$ cat config.mk
export PLATFORM = asap7
export DESIGN_NAME = pin_keypad_collector_flat
export DESIGN_NICKNAME = d
export VERILOG_FILES = /design/src/rtl/parking_pkg.sv /design/src/rtl/pin_keypad_collector_if.sv /design/src/rtl/cycle_timer.sv /design/src/rtl/pin_keypad_collector.sv /design/src/flat_wrapper.sv
export SDC_FILE = /design/constraint.sdc
export NUM_CORES = 1
export LEC_CHECK = 0
export ABC_AREA = 1
export BUFFER_PORTS_ARGS = -buffer_cell BUFx2_ASAP7_75t_R
export CAP_MARGIN = 20
export CORE_UTILIZATION = 57
export CORNER = TC
export DETAILED_ROUTE_END_ITERATION = 16
export HOLD_SLACK_MARGIN = 6.0
export PLACE_DENSITY = 0.75
export SETUP_SLACK_MARGIN = 15.0
export SLEW_MARGIN = 25
export SYNTH_ARGS = -nofsm -noshare
export SYNTH_HDL_FRONTEND = slang
export SYNTH_SLANG_ARGS = --single-unit
$ cat constraint.sdc
# times in ps, capacitances in fF
create_clock -name clk -period 870 [get_ports clk]
set_input_delay 43.5 -clock clk [delete_from_list [all_inputs] [get_ports clk]]
set_output_delay 43.5 -clock clk [all_outputs]
set_load 3 [all_outputs]
$ cat src/rtl/parking_pkg.sv
// Shared definitions for the parking access front-end: key codes,
// PIN collector state encoding, PIN width and the decimal accumulator step.
package parking_pkg;

  localparam int       PIN_W     = 8;
  localparam logic [3:0] KEY_CLEAR = 4'hA;
  localparam logic [3:0] KEY_ENTER = 4'hB;
  localparam logic [9:0] PIN_MAX   = 10'd255;

  typedef enum logic [1:0] {
    IDLE    = 2'd0,
    COLLECT = 2'd1,
    HOLDOFF = 2'd2
  } pin_state_t;

  // acc*10 + digit; the caller guarantees acc <= 99, so the result is <= 999 and fits in 10 bits
  function automatic logic [9:0] acc_step(input logic [9:0] acc, input logic [3:0] digit);
    return (acc << 3) + (acc << 1) + {6'b0, digit};
  endfunction

endpackage

$ cat src/rtl/pin_keypad_collector_if.sv
// Keypad-side and controller-side signals of the PIN collector.
// master: the keypad decoder / controller environment; slave: the collector.
interface pin_keypad_collector_if;
  import parking_pkg::*;

  logic             en;
  logic             key_valid;
  logic [3:0]       key_code;
  logic [PIN_W-1:0] psswrd_atmpt;
  logic             try_psswrd;
  logic             entry_err;
  logic [1:0]       digit_cnt;
  logic             busy;

  modport master (
    output en, key_valid, key_code,
    input  psswrd_atmpt, try_psswrd, entry_err, digit_cnt, busy
  );

  modport slave (
    input  en, key_valid, key_code,
    output psswrd_atmpt, try_psswrd, entry_err, digit_cnt, busy
  );

endinterface

$ cat src/rtl/cycle_timer.sv
// Loadable 16-bit down-counter. o_expired is high during the last counted
// cycle, so a FSM acting on it changes state exactly LOAD_VAL edges after load.
module cycle_timer #(
  parameter int LOAD_VAL = 1
) (
  input  logic clk,
  input  logic rst,
  input  logic i_load,
  output logic o_expired
);

  localparam logic [15:0] LV = 16'(LOAD_VAL);

  logic [15:0] r_cnt;

  // Reload on request, otherwise count down and park at zero
  always_ff @(posedge clk) begin
    if (rst)                r_cnt <= 16'd0;
    else if (i_load)        r_cnt <= LV;
    else if (r_cnt != 16'd0) r_cnt <= r_cnt - 16'd1;
  end

  assign o_expired = (r_cnt == 16'd1);

endmodule

$ cat src/rtl/pin_keypad_collector.sv
// Collects up to MAX_DIGITS decimal key strobes into a PIN, submits it on
// ENTER with a one-cycle try_psswrd pulse, and rejects overflow/timeout
// entries with entry_err. Keys are ignored for HOLDOFF_CYC cycles after a submit.
module pin_keypad_collector
  import parking_pkg::*;
#(
  parameter int MAX_DIGITS  = 3,
  parameter int TIMEOUT_CYC = 1000,
  parameter int HOLDOFF_CYC = 4
) (
  input logic                   clk,
  input logic                   rst,
  pin_keypad_collector_if.slave kp
);

  pin_state_t       r_state;
  logic [9:0]       r_acc;
  logic [1:0]       r_digit_cnt;
  logic [PIN_W-1:0] r_pin;
  logic             r_try;
  logic             r_err;
  logic             r_busy;

  logic w_is_digit;
  logic w_is_clear;
  logic w_is_enter;
  logic w_to_load;
  logic w_to_expired;
  logic w_ho_load;
  logic w_ho_expired;

  assign w_is_digit = kp.key_valid && (kp.key_code <= 4'd9);
  assign w_is_clear = kp.key_valid && (kp.key_code == KEY_CLEAR);
  assign w_is_enter = kp.key_valid && (kp.key_code == KEY_ENTER);

  // Any digit seen while entering (accepted or dropped) restarts the idle window
  assign w_to_load = kp.en && w_is_digit && (r_state == IDLE || r_state == COLLECT);
  // Holdoff starts on every ENTER taken in COLLECT, good PIN or not
  assign w_ho_load = kp.en && w_is_enter && (r_state == COLLECT);

  cycle_timer #(.LOAD_VAL(TIMEOUT_CYC)) u_timeout (
    .clk      (clk),
    .rst      (rst),
    .i_load   (w_to_load),
    .o_expired(w_to_expired)
  );

  cycle_timer #(.LOAD_VAL(HOLDOFF_CYC)) u_holdoff (
    .clk      (clk),
    .rst      (rst),
    .i_load   (w_ho_load),
    .o_expired(w_ho_expired)
  );

  // Entry FSM with accumulator; priority is en low, then key, then timeout
  always_ff @(posedge clk) begin
    if (rst) begin
      r_state     <= IDLE;
      r_acc       <= 10'd0;
      r_digit_cnt <= 2'd0;
      r_pin       <= '0;
      r_try       <= 1'b0;
      r_err       <= 1'b0;
      r_busy      <= 1'b0;
    end else begin
      r_try <= 1'b0;
      r_err <= 1'b0;
      if (!kp.en) begin
        r_state     <= IDLE;
        r_acc       <= 10'd0;
        r_digit_cnt <= 2'd0;
        r_busy      <= 1'b0;
      end else begin
        case (r_state)
          IDLE: begin
            if (w_is_digit) begin
              r_acc       <= {6'b0, kp.key_code};
              r_digit_cnt <= 2'd1;
              r_state     <= COLLECT;
              r_busy      <= 1'b1;
            end
          end
          COLLECT: begin
            if (w_is_digit) begin
              if (int'(r_digit_cnt) < MAX_DIGITS) begin
                r_acc       <= acc_step(r_acc, kp.key_code);
                r_digit_cnt <= r_digit_cnt + 2'd1;
              end
            end else if (w_is_clear) begin
              r_acc       <= 10'd0;
              r_digit_cnt <= 2'd0;
              r_state     <= IDLE;
              r_busy      <= 1'b0;
            end else if (w_is_enter) begin
              if (r_acc <= PIN_MAX) begin
                r_pin <= r_acc[PIN_W-1:0];
                r_try <= 1'b1;
              end else begin
                r_err <= 1'b1;
              end
              r_acc       <= 10'd0;
              r_digit_cnt <= 2'd0;
              r_state     <= HOLDOFF;
            end else if (w_to_expired) begin
              r_err       <= 1'b1;
              r_acc       <= 10'd0;
              r_digit_cnt <= 2'd0;
              r_state     <= IDLE;
              r_busy      <= 1'b0;
            end
          end
          HOLDOFF: begin
            if (w_ho_expired) begin
              r_state <= IDLE;
              r_busy  <= 1'b0;
            end
          end
          default: begin
            r_state     <= IDLE;
            r_acc       <= 10'd0;
            r_digit_cnt <= 2'd0;
            r_busy      <= 1'b0;
          end
        endcase
      end
    end
  end

  assign kp.psswrd_atmpt = r_pin;
  assign kp.try_psswrd   = r_try;
  assign kp.entry_err    = r_err;
  assign kp.digit_cnt    = r_digit_cnt;
  assign kp.busy         = r_busy;

endmodule

$ cat src/flat_wrapper.sv
// flat-port wrapper written by rule: the top's interface ports become plain ports
module pin_keypad_collector_flat import parking_pkg::*;
#(
  parameter int MAX_DIGITS  = 3,
  parameter int TIMEOUT_CYC = 1000,
  parameter int HOLDOFF_CYC = 4
)
  (clk, rst, kp_en, kp_key_valid, kp_key_code, kp_psswrd_atmpt, kp_try_psswrd, kp_entry_err, kp_digit_cnt, kp_busy);
  pin_keypad_collector_if kp_i ();
  input logic clk;
  input logic rst;
  input wire logic [$bits(kp_i.en)-1:0] kp_en;
  input wire logic [$bits(kp_i.key_valid)-1:0] kp_key_valid;
  input wire logic [$bits(kp_i.key_code)-1:0] kp_key_code;
  output wire logic [$bits(kp_i.psswrd_atmpt)-1:0] kp_psswrd_atmpt;
  output wire logic [$bits(kp_i.try_psswrd)-1:0] kp_try_psswrd;
  output wire logic [$bits(kp_i.entry_err)-1:0] kp_entry_err;
  output wire logic [$bits(kp_i.digit_cnt)-1:0] kp_digit_cnt;
  output wire logic [$bits(kp_i.busy)-1:0] kp_busy;
  assign kp_i.en = kp_en;
  assign kp_i.key_valid = kp_key_valid;
  assign kp_i.key_code = kp_key_code;
  assign kp_psswrd_atmpt = kp_i.psswrd_atmpt;
  assign kp_try_psswrd = kp_i.try_psswrd;
  assign kp_entry_err = kp_i.entry_err;
  assign kp_digit_cnt = kp_i.digit_cnt;
  assign kp_busy = kp_i.busy;
  pin_keypad_collector #(.MAX_DIGITS(MAX_DIGITS), .TIMEOUT_CYC(TIMEOUT_CYC), .HOLDOFF_CYC(HOLDOFF_CYC)) u_core (.clk(clk), .rst(rst), .kp(kp_i));
endmodule
# Word-level counts from Yosys, hierarchy flattened
# Index checks and enable logic that the tools add are counted.
# totals
latchBits	0
elab_cells	95
romBits	0
memories	0
reg_bits	57
output_inout_bits	13
ramBits	0
# op_classes
bitwise_logic	6
shift	0
add_sub_neg	5
mux	34
mul	0
eq_ne	14
reduce_logical	22
order_cmp	3
div	0
# ops
cell	n
10-bit two-way mux	8
16-bit by 1-bit == test with 1-bit output (second input constant)	2
16-bit nonzero test	2
16-bit by 1-bit subtractor with 16-bit output (second input constant)	2
10-bit one-hot mux with 3 select lines	1
2-bit two-way mux	10
2-bit one-hot mux with 3 select lines	2
10-bit adder	1
10-bit by 4-bit adder with 10-bit output	1
10-bit by 8-bit <= comparator with 1-bit output (second input constant)	1
1-bit two-way mux	10
4-bit == test (second input constant)	2
4-bit AND reduction	2
1-bit logical AND	7
3-bit two-way mux	2
3-bit by 2-bit != test with 1-bit output (second input constant)	2
1-bit NOT	6
6-bit AND reduction	1
2-bit OR reduction	3
6-bit OR reduction	1
5-bit by 2-bit != test with 1-bit output (second input constant)	1
5-bit AND reduction	1
5-bit OR reduction	1
4-bit <= comparator (second input constant)	1
12 further kinds	14

# Logic depth before layout (Yosys ltp)
# Gate-level depths: netlist of the first run.
# depth
ltp_word	6
ltp_mapped	11
depth_no_buf	11

# Cells and area by module
# From an unflattened synthesis of the first run, not the netlist that was laid out.
# hier_totals
cells_unflattened	430
area_unflattened_um2	53.509
# by_module_without_submodules
module	area_per_inst_um2	instances	seq_area_each_um2	cells_each
pin_keypad_collector	27.294	1	7.290	230
cycle_timer (u_core.u_timeout)	13.180	1	4.666	103
cycle_timer (u_core.u_holdoff)	13.035	1	4.666	97

# Worst setup path after synthesis of the first run
# OpenSTA, ideal clock, no wires.
# synth_timing
path_type	reg2reg
start	register u_core.r_acc[2]
end	register u_core.r_acc[6]
path_slack_ps	506.3
required_ps	848.5
period_less_slack_ps	363.7
arrival_time_ps	342.2
stages_incl_launch_ff	9
n_path_buf	0
path_cell_list	DFFHQNx1 > FAx1 > FAx1 > INVx1 > NAND3x1 > INVx1 > NOR3x1 > OAI21x1 > AOI21x1
# synth_via
elab_chain_cells	5
# synth_rtl
element	line	source
from (decl)	pin_keypad_collector.sv:17	logic [9:0] r_acc;
from (signal assigned)	pin_keypad_collector.sv:77	r_acc <= {6'b0, kp.key_code};
from (signal assigned)	pin_keypad_collector.sv:86	r_acc <= acc_step(r_acc, kp.key_code);
10-bit adder	parking_pkg.sv:18	return (acc << 3) + (acc << 1) + {6'b0, digit};
10-bit by 4-bit adder with 10-bit output	parking_pkg.sv:18	
10-bit two-way mux	pin_keypad_collector.sv:85	if (int'(r_digit_cnt) < MAX_DIGITS) begin
10-bit two-way mux	pin_keypad_collector.sv:84	if (w_is_digit) begin
10-bit one-hot mux with 3 select lines	pin_keypad_collector.sv:74	case (r_state)
# No other way between the ends. The select of a mux whose other input is x is not followed.
# A chain may end at the register's enable or synchronous reset.

# Final worst setup path of the first run
# Ends and elaborated chain as after synthesis.

==> reports/results.txt, run 1 <==
status - finished, final reports clean
sequential share of the synthesized area - 31.68%
Global Route Usage Sum - 7.900%
clock-pin slew on the worst setup and hold paths - 32 ps
setup TNS - 0 ps
RSZ-0062 raised after global routing - false
Worst Reg2Reg Path Length in Cells - 8
Syn Area/Cell - 0.1255 um2
number of global-route vias before repair - 3,236
r2r setup slk - 471 ps
final hold violation count - 0
final setup fails - 0
Critical-path top delay cell - FAx1
setup repair bufs after CTS - 0
family with the most delay on the worst path - adder cells
Post-Route WL - 824 um
Worst path max stage delay - 121 ps
DR WL M3 - 432 um
Yosys cell types - 31
Via Count - 3,383
cell count after synthesis - 418
Final min period - 398.9 ps
Die Y - 11.59 um
Yosys reg bits - 57
vias per inst - 6.582
clock root cell - BUFx2
initial drt markers - 48
Top Ports - 21
diode count - 0
PwrDens - 5927 nW/um2
grt ovf - 0
Worst Path Required - 924 ps
first-pass GRT wire length - 1421 um
final design utilization - 62.89%
VDD IR-drop max - 1578 uV
post_cts resized - 0
skew final - 6.098 ps
Syn Std Cell Area - 52.46 um2
CP arrival - 453 ps
clock network latency to the later pin of the worst-skew pair - 61 ps
Synth Flop Type - DFFHQNx1
critical path class - register to register
TritonCTS clock tree - built
Startpoint Class - register
Cell Area, Placed - 55.02 um2
Leakage - 0.04822 uW
Async SR Flop Fraction - 0%
Nets - 449
hold crit path type - primary input to register
routed length per placed instance - 1.603 um
WL M4 - 51 um
DRC - 0
routed length on M2 - 321 um
post-DP HPWL - 627.1 um
largest net degree at the start of global routing - 18
Clock Sinks - 57
fraction of layout cells with a size suffix above 1 - 24.10%
Layout area overhead - 8.282%
drt pass-1 iters - 5
Design Area, Final - 56.80 um2
Synth Warn # - 1
relative slew slack - 36.63%
core footprint - 90.32 um2
CP endpoint kind - register
Routed Antenna Nets - 0
max-cap violation count - 0
H-tree depth - 3
Die Width - 11.59 um
WP depth - 8
port bufs - 20
row count - 35
Worst-Margin Slew - 202.8 ps
worst-case clock buffer depth - 2
Buf+Inv Stages, Crit Path - 2
area of the die - 134.4 um2
hold path depth - 3
CTS Buf Count - 9
CP Cell Sequence - FAx1 > FAx1 > INVx1 > NAND3x1 > INVx1 > OA21x2 > OAI21x1 > AOI21x1
period utilization - 45.85%
Starting Density - 58.08%
syn_nets - 428
Final Max Tran Viols - 0
Fmax achieved - 2.507 GHz
crit-path max FO - 6
gp weighted congestion - 0.5270
worst hold margin - 15.00 ps
## per-layer routing
metal / global-route usage [%] / part of all wire, % / up-vias
M1: - / - / 1404
M3: 16.68 / 52 / 119
M2: 17.51 / 39 / 1833
M4: 2.247 / 6.2 / 27
M7: 0 / 0 / -
M5: 1.867 / 2.1 / 0
M6: 0 / 0 / 0
## cell usage after synthesis (all sizes together) (3+ instances only)
library cell | count | area share (%)
OR2 | 4 | 0.67
XNOR2 | 12 | 3.7
AOI211 | 5 | 1.7
AND3 | 26 | 4.3
AND4 | 8 | 1.6
INV | 62 | 5.4
AO21 | 17 | 2.8
OAI21 | 34 | 7.6
AO32 | 3 | 0.67
NAND2 | 41 | 7.2
XOR2 | 20 | 6.1
OA21 | 7 | 1.4
NAND3 | 7 | 2.1
BUF | 11 | 1.8
AND2 | 15 | 2.6
AOI21 | 48 | 11
DFFHQN | 57 | 32
NOR2 | 32 | 5.4
NOR3 | 4 | 1.2
## state kept, by name, indices dropped and copies added (netlist names)
| name | flops |
|---|---|
| u_core.u_holdoff.r_cnt | 16 |
| u_core.u_timeout.r_cnt | 16 |
| u_core.kp.psswrd_atmpt | 8 |
| u_core.r_acc | 10 |
| u_core.kp.entry_err | 1 |
| u_core.r_state | 2 |
| u_core.kp.try_psswrd | 1 |
| u_core.kp.digit_cnt | 2 |
| u_core.kp.busy | 1 |
## what timing repair did
item | in CTS | in global routing
hold endpoints to repair | 3 | 0
hold buffers | 1 | 0
setup endpoints to repair | 0 | 0
## through the flow
step | total power [uW] | instances | setup WS (ps)
after floorplan | 267.2 | 418 | 506.3
after global routing | 348.4 | 514 | 455.8
final | 336.7 | 514 | 471.1
after global placement | 277.2 | 497 | 491.3
after CTS | 337.6 | 514 | 471.8
after detailed placement | 278.5 | 497 | 480.4
## worst register-to-register path: stages (launching register included)
cell      delay (ps)
DFFHQNx1          85
FAx1             121
FAx1              63
INVx1             26
NAND3x1           28
INVx1             19
OA21x2            27
OAI21x1           13
AOI21x1           11
## cells in the final DEF, fill, tap and decap left out, drive strengths merged
cell type,count
DFFHQN,57
AOI211,5
NAND3,7
AO21,17
INV,65
OAI21,34
OA21,7
BUF,34
AND3,26
OAI22,1
AO32,3
OR2,4
FA,2
XNOR2,12
NOR3,4
AOI21,48
NAND2,41
AND4,8
NOR2,32
AND2,15
OR3,2
XOR2,20
## final timing paths
kind,startpoint,to
max reg2reg,u_core.r_acc[2],u_core.r_acc[6]
max,u_core.r_acc[2],u_core.r_acc[6]
min,rst,u_core.u_timeout.r_cnt[3]
min reg2reg,u_core.u_timeout.r_cnt[15],u_core.u_timeout.r_cnt[15]
## cells by family after synthesis
group	Yosys count	share of synthesized area (%)
flops	57	31.68
xor+xnor	32	9.783
simple gates	139	25.54
compound gates	115	25.04
buf+inv	73	7.171
fa+ha+maj	2	0.7782
## layout make-up
class	instances	area [um2]
Sequential cell	57	16.62
Fill cell	482	33.52
Timing Repair Buffer	21	1.531
Clock buffer	13	1.487
Clock inverter	3	0.2187
Inverter	62	2.829
Multi-Input combinational cell	288	32.08
Tap cell	70	2.041
## power breakdown
group | leakage (uW) | switching (uW) | internal [uW]
clock network | 0.00207 | 30.4 | 31.0
registers | 0.0127 | 18.0 | 109
logic | 0.0335 | 77.0 | 70.9
Power figures use the tool's default switching activity.
==> run 2: changes to the inputs <==
CORE_UTILIZATION = 56   (was 57)
PLACE_DENSITY = 0.77   (was 0.75)
clock period = 326 ps   (was 870 ps; I/O delays follow)
==> run 2 against run 1 <==
Global-route usage up 0.34 points; first-iteration DRC count down 44%; non-clock buffer count up 22; critical path type unchanged; largest cell class unchanged.
==> reports/results.txt, run 2 (synthesis results as in run 1) <==
Leakage - 0.05096 uW
core footprint - 90.83 um2
routed length on M2 - 322 um
Final Max Tran Viols - 0
worst hold margin - 16.89 ps
Die Y - 11.68 um
Worst-Margin Slew - 126.0 ps
grt ovf - 0
first-pass GRT wire length - 1487 um
Worst path max stage delay - 68 ps
flip-flop and latch area - 16.65 um2
Post-Route WL - 841 um
most frequent cells in the layout - INVx1, DFFHQNx1, AOI21x1
Nets - 471
routed length per placed instance - 1.569 um
largest net degree at the start of global routing - 18
VDD IR-drop max - 4625 uV
Clock Sinks - 57
CTS Buf Count - 9
CP arrival - 338 ps
Inst Count DP - 508
drt pass-1 iters - 3
crit-path max FO - 6
status - finished, final reports clean
PwrDens - 15,510 nW/um2
skew final - 6.629 ps
clock root cell - BUFx2
WL M4 - 51 um
DRC - 0
Routed Antenna Nets - 0
area occupied by multi-input gates - 32.08 um2
fraction of layout cells with a size suffix above 1 - 28.11%
Die Width - 11.68 um
Design Area, Final - 58.63 um2
clock network latency to the later pin of the worst-skew pair - 63 ps
Startpoint Class - register
Worst Reg2Reg Path Length in Cells - 8
top flop regs - u_core.u_holdoff.r_cnt: 16 flops, u_core.u_timeout.r_cnt: 16 flops, u_core.r_acc: 10 flops
CP endpoint kind - register
Clk pwr share - 18.0%
post-route insts no fill - 536
post-DP HPWL - 642.3 um
gp weighted congestion - 0.5478
TritonCTS clock tree - built
max-cap violation count - 0
final hold violation count - 0
hold crit path type - primary input to register
period utilization - 89.95%
hold path depth - 5
Starting Density - 57.75%
Via Count - 3,482
switching fraction of total power - 37.11%
Global Route Usage Sum - 8.241%
Layout area overhead - 11.76%
Worst Path Required - 371 ps
switching power of the nets - 337.5 uW
Cell Area, Placed - 56.02 um2
Fillers - 469
initial drt markers - 27
number of global-route vias before repair - 3,449
CP Cell Sequence - AND2x2 > AND3x1 > NAND2x1 > OAI21x1 > NOR2x1 > AOI21x1 > NAND2x1 > AOI21x1
relative slew slack - 60.64%
Top Ports - 21
final design utilization - 64.54%
diode count - 0
DR WL M3 - 447 um
Fmax achieved - 3.410 GHz
logic gate share of total power - 44.6%
Final Power - 909.6 uW
commonest non-fill, non-tap cell in the layout - INVx1
port bufs - 20
clock-pin slew on the worst setup and hold paths - 34 ps
worst-case clock buffer depth - 2
Final min period - 293.2 ps
area of the die - 136.4 um2
final setup fails - 0
vias per inst - 6.496
row count - 35
Critical-path top delay cell - DFFHQNx1
RSZ-0062 raised after global routing - false
Reg power frac - 37.4%
Int Pwr - 572.0 uW
critical path class - register to register
H-tree depth - 3
## run 2: changes by cell type in the layout (fill, tap and decap cells not counted)
| cell | change |
|---|---|
| DFFHQNx1 | -2 |
| BUFx2 | +9 |
| BUFx3 | +13 |
| DFFHQNx2 | +2 |
## run 2: power by group through the flow
stage / Clock [uW] / Combinational, uW / Sequential, uW
finish: 164 / 406 / 340
global route: 173 / 428 / 344
CTS: 166 / 406 / 340
detailed placement: 0 / 401 / 349
global placement: 0 / 397 / 348
floorplan: 0 / 370 / 343
## run 2: worst max-delay path: cells and delay by family, from the launching register on
family	cells	cell delay, ps
AO/OA/AOI/OAI	3	83
AND/OR/NAND/NOR	5	122
flip-flops	1	68
## run 2: through the flow
| step | worst slack (ps) | setup TNS [ps] |
|---|---|---|
| 2_1_floorplan | -12.01 | -25.98 |
| 3_3_place_gp | 11.84 | 0 |
| 3_5_place_dp | 5.374 | 0 |
| 4_1_cts | 23.00 | 0 |
| 5_1_grt | 17.09 | 0 |
| 6_report | 32.76 | 0 |
## run 2: worst paths after layout
check,start,endpoint,slack (ps)
hold reg to reg,u_core.u_timeout.r_cnt[15],u_core.u_timeout.r_cnt[15],62
setup / recovery,u_core.u_timeout.r_cnt[8],u_core.r_acc[4],33
setup reg to reg,u_core.u_timeout.r_cnt[8],u_core.r_acc[4],33
hold / removal,kp_key_code[2],u_core.r_acc[2],17
## run 2: cell type report
type                       instances  share of cell area (%)
clock buffer                      13                   2.537
clock inverter                     3                  0.3730
multi-input combinational        288                   54.71
sequential                        57                   28.40
tap                               70                   3.482
inverter                          62                   4.825
timing repair buffer              43                   5.670
## run 2: timing repair
action / CTS / global route
setup endpoints to repair: 3 / 2
gates resized for setup: 0 / 0
hold buffers: 9 / 1
pin swaps: 1 / 1
hold endpoints to repair: 9 / 1
setup buffers: 1 / 1
## run 2: layer usage
| layer | global-route usage, % | up-vias | share of wire (%) |
|---|---|---|---|
| M1 | - | 1448 | - |
| M2 | 18.13 | 1895 | 38 |
| M3 | 17.51 | 115 | 53 |
| M4 | 2.128 | 24 | 6.1 |
| M5 | 2.020 | 0 | 2.4 |
| M6 | 0 | 0 | 0 |
| M7 | 0 | - | 0 |
==> run 3: changes to the inputs <==
--- a/config.mk
+++ b/config.mk
@@ -13,4 +13,6 @@
 export DETAILED_ROUTE_END_ITERATION = 16
+export GPL_TIMING_DRIVEN = 0
 export HOLD_SLACK_MARGIN = 6.0
 export PLACE_DENSITY = 0.77
+export REMOVE_ABC_BUFFERS = 1
 export SETUP_SLACK_MARGIN = 15.0
--- a/constraint.sdc
+++ b/constraint.sdc
@@ -4,2 +4,2 @@
 set_output_delay 16.3 -clock clk [all_outputs]
-set_load 3 [all_outputs]
+set_load 2 [all_outputs]
==> run 3 against run 2 <==
Register-to-register slack got worse by 7 ps; sequential cell count did not move; power fell by 2.9%; critical endpoint is now u_core.r_acc[6]; largest power group unchanged; highest routed layer unchanged.
==> reports/results.txt, run 3 (synthesis results as in run 1) <==
Inst Count DP - 497
clock network latency to the later pin of the worst-skew pair - 60 ps
Reg-to-Reg Start - u_core.r_acc[0]
H-tree depth - 3
post-DP HPWL - 616.9 um
first-pass GRT wire length - 1390 um
area of the die - 136.4 um2
max-cap violation count - 0
diode count - 0
DRC - 0
Startpoint Class - register
setup TNS - 0 ps
post-route insts no fill - 532
Fmax achieved - 3.328 GHz
Fillers - 494
area occupied by multi-input gates - 32.21 um2
RSZ-0062 raised after global routing - true
logic gate share of total power - 45.4%
top flop regs - u_core.u_holdoff.r_cnt: 16 flops, u_core.u_timeout.r_cnt: 16 flops, u_core.r_acc: 10 flops
Global Route Usage Sum - 7.701%
PwrDens - 15,150 nW/um2
Die Y - 11.68 um
status - finished, final reports clean
Reg power frac - 38.6%
Worst-Margin Slew - 192.4 ps
crit-path max FO - 3
VDD IR-drop max - 3636 uV
Int Pwr - 554.1 uW
Clock Sinks - 57
clock root cell - BUFx2
skew final - 6.382 ps
row count - 35
Leakage - 0.05065 uW
port bufs - 20
fraction of layout cells with a size suffix above 1 - 28.14%
number of global-route vias before repair - 3,224
Crit. Startpoint - u_core.r_acc[0]
worst hold margin - 13.30 ps
Die Width - 11.68 um
switching fraction of total power - 37.23%
most frequent cells in the layout - INVx1, DFFHQNx1, AOI21x1
Routed Antenna Nets - 0
period utilization - 92.17%
worst-case clock buffer depth - 2
Final Power - 882.9 uW
Via Count - 3,423
drt pass-1 iters - 2
routed length per placed instance - 1.526 um
clock-pin slew on the worst setup and hold paths - 29 ps
Nets - 468
gp weighted congestion - 0.5425
Starting Density - 57.75%
Hold Crit Start - kp_key_code[0]
initial drt markers - 33
largest net degree at the start of global routing - 18
CP endpoint kind - register
flip-flop and latch area - 16.68 um2
WL M4 - 42 um
CP arrival - 353 ps
critical path class - register to register
Post-Route WL - 812 um
DR WL M3 - 428 um
Worst Path Required - 378 ps
commonest non-fill, non-tap cell in the layout - INVx1
CTS Buf Count - 9
core footprint - 90.83 um2
Top Ports - 21
vias per inst - 6.434
hold crit path type - primary input to register
final hold violation count - 0
switching power of the nets - 328.7 uW
grt ovf - 0
Layout area overhead - 11.12%
TritonCTS clock tree - built
Final Max Tran Viols - 0
routed length on M2 - 317 um
final setup fails - 0
Clk pwr share - 16.0%
Final min period - 300.5 ps
relative slew slack - 39.88%
-- run 3: path summary, 6_finish.rpt --
kind | end | slack [ps] | cells past startpoint
max reg2reg | u_core.r_acc[6] | 26 | 11
max | u_core.r_acc[6] | 26 | 11
min | u_core.kp.entry_err | 13 | 4
min reg2reg | u_core.kp.psswrd_atmpt[7] | 61 | 1
-- run 3: power by group through the flow --
| stage | clock (uW) | sequential (uW) | combinational [uW] |
|---|---|---|---|
| 2_1_floorplan | 0 | 344 | 363 |
| 3_5_place_dp | 0 | 350 | 393 |
| 5_1_grt | 150 | 344 | 420 |
| 6_report | 142 | 340 | 401 |
| 3_3_place_gp | 0 | 349 | 389 |
| 4_1_cts | 143 | 340 | 399 |
-- run 3: per-stage QoR --
step | utilization [%] | setup WS, ps | area (um2)
CTS | 63.53 | 12.08 | 57.71
finish | 64.17 | 25.54 | 58.29
floorplan | - | -35.55 | 51.53
global route | 64.17 | 12.17 | 58.29
global placement | 60.58 | -75.96 | 55.02
detailed placement | 60.58 | -83.85 | 55.02
-- run 3: final cells by class --
class                      count  share of cell area [%]
clock buffer                  14                   2.351
clock inverter                 1                  0.1251
inverter                      62                   4.852
multi-input combinational    288                   55.25
sequential                    57                   28.61
tap                           70                   3.502
timing repair buffer          40                   5.303
-- run 3: metal layers --
layer | vias to the layer above | part of all wire [%] | global-route usage (%)
M7 | - | 0 | 0
M6 | 0 | 0 | 0
M5 | 0 | 2.8 | 2.479
M4 | 26 | 5.2 | 1.478
M3 | 121 | 53 | 16.76
M2 | 1836 | 39 | 16.41
M1 | 1440 | - | -
-- run 3: critical path, cell delays in order, from the launching register on --
cell and delay, ps:
DFFHQNx2 70, BUFx3 24, NOR2x1 14, INVx1 17
NOR2x1 19, FAx1 31, INVx1 21, NAND3x1 26
INVx1 18, OA21x2 27, OAI21x1 15, AOI21x1 11
-- run 3: what timing repair did --
| action | in CTS | in global routing |
|---|---|---|
| gates resized for setup | 3 | 2 |
| pin swaps | 2 | 1 |
| endpoints found under the hold margin | 9 | 0 |
| setup buffers | 7 | 5 |
| cloned | 0 | 0 |
| setup endpoints to repair | 11 | 8 |
| hold buffers | 8 | 0 |
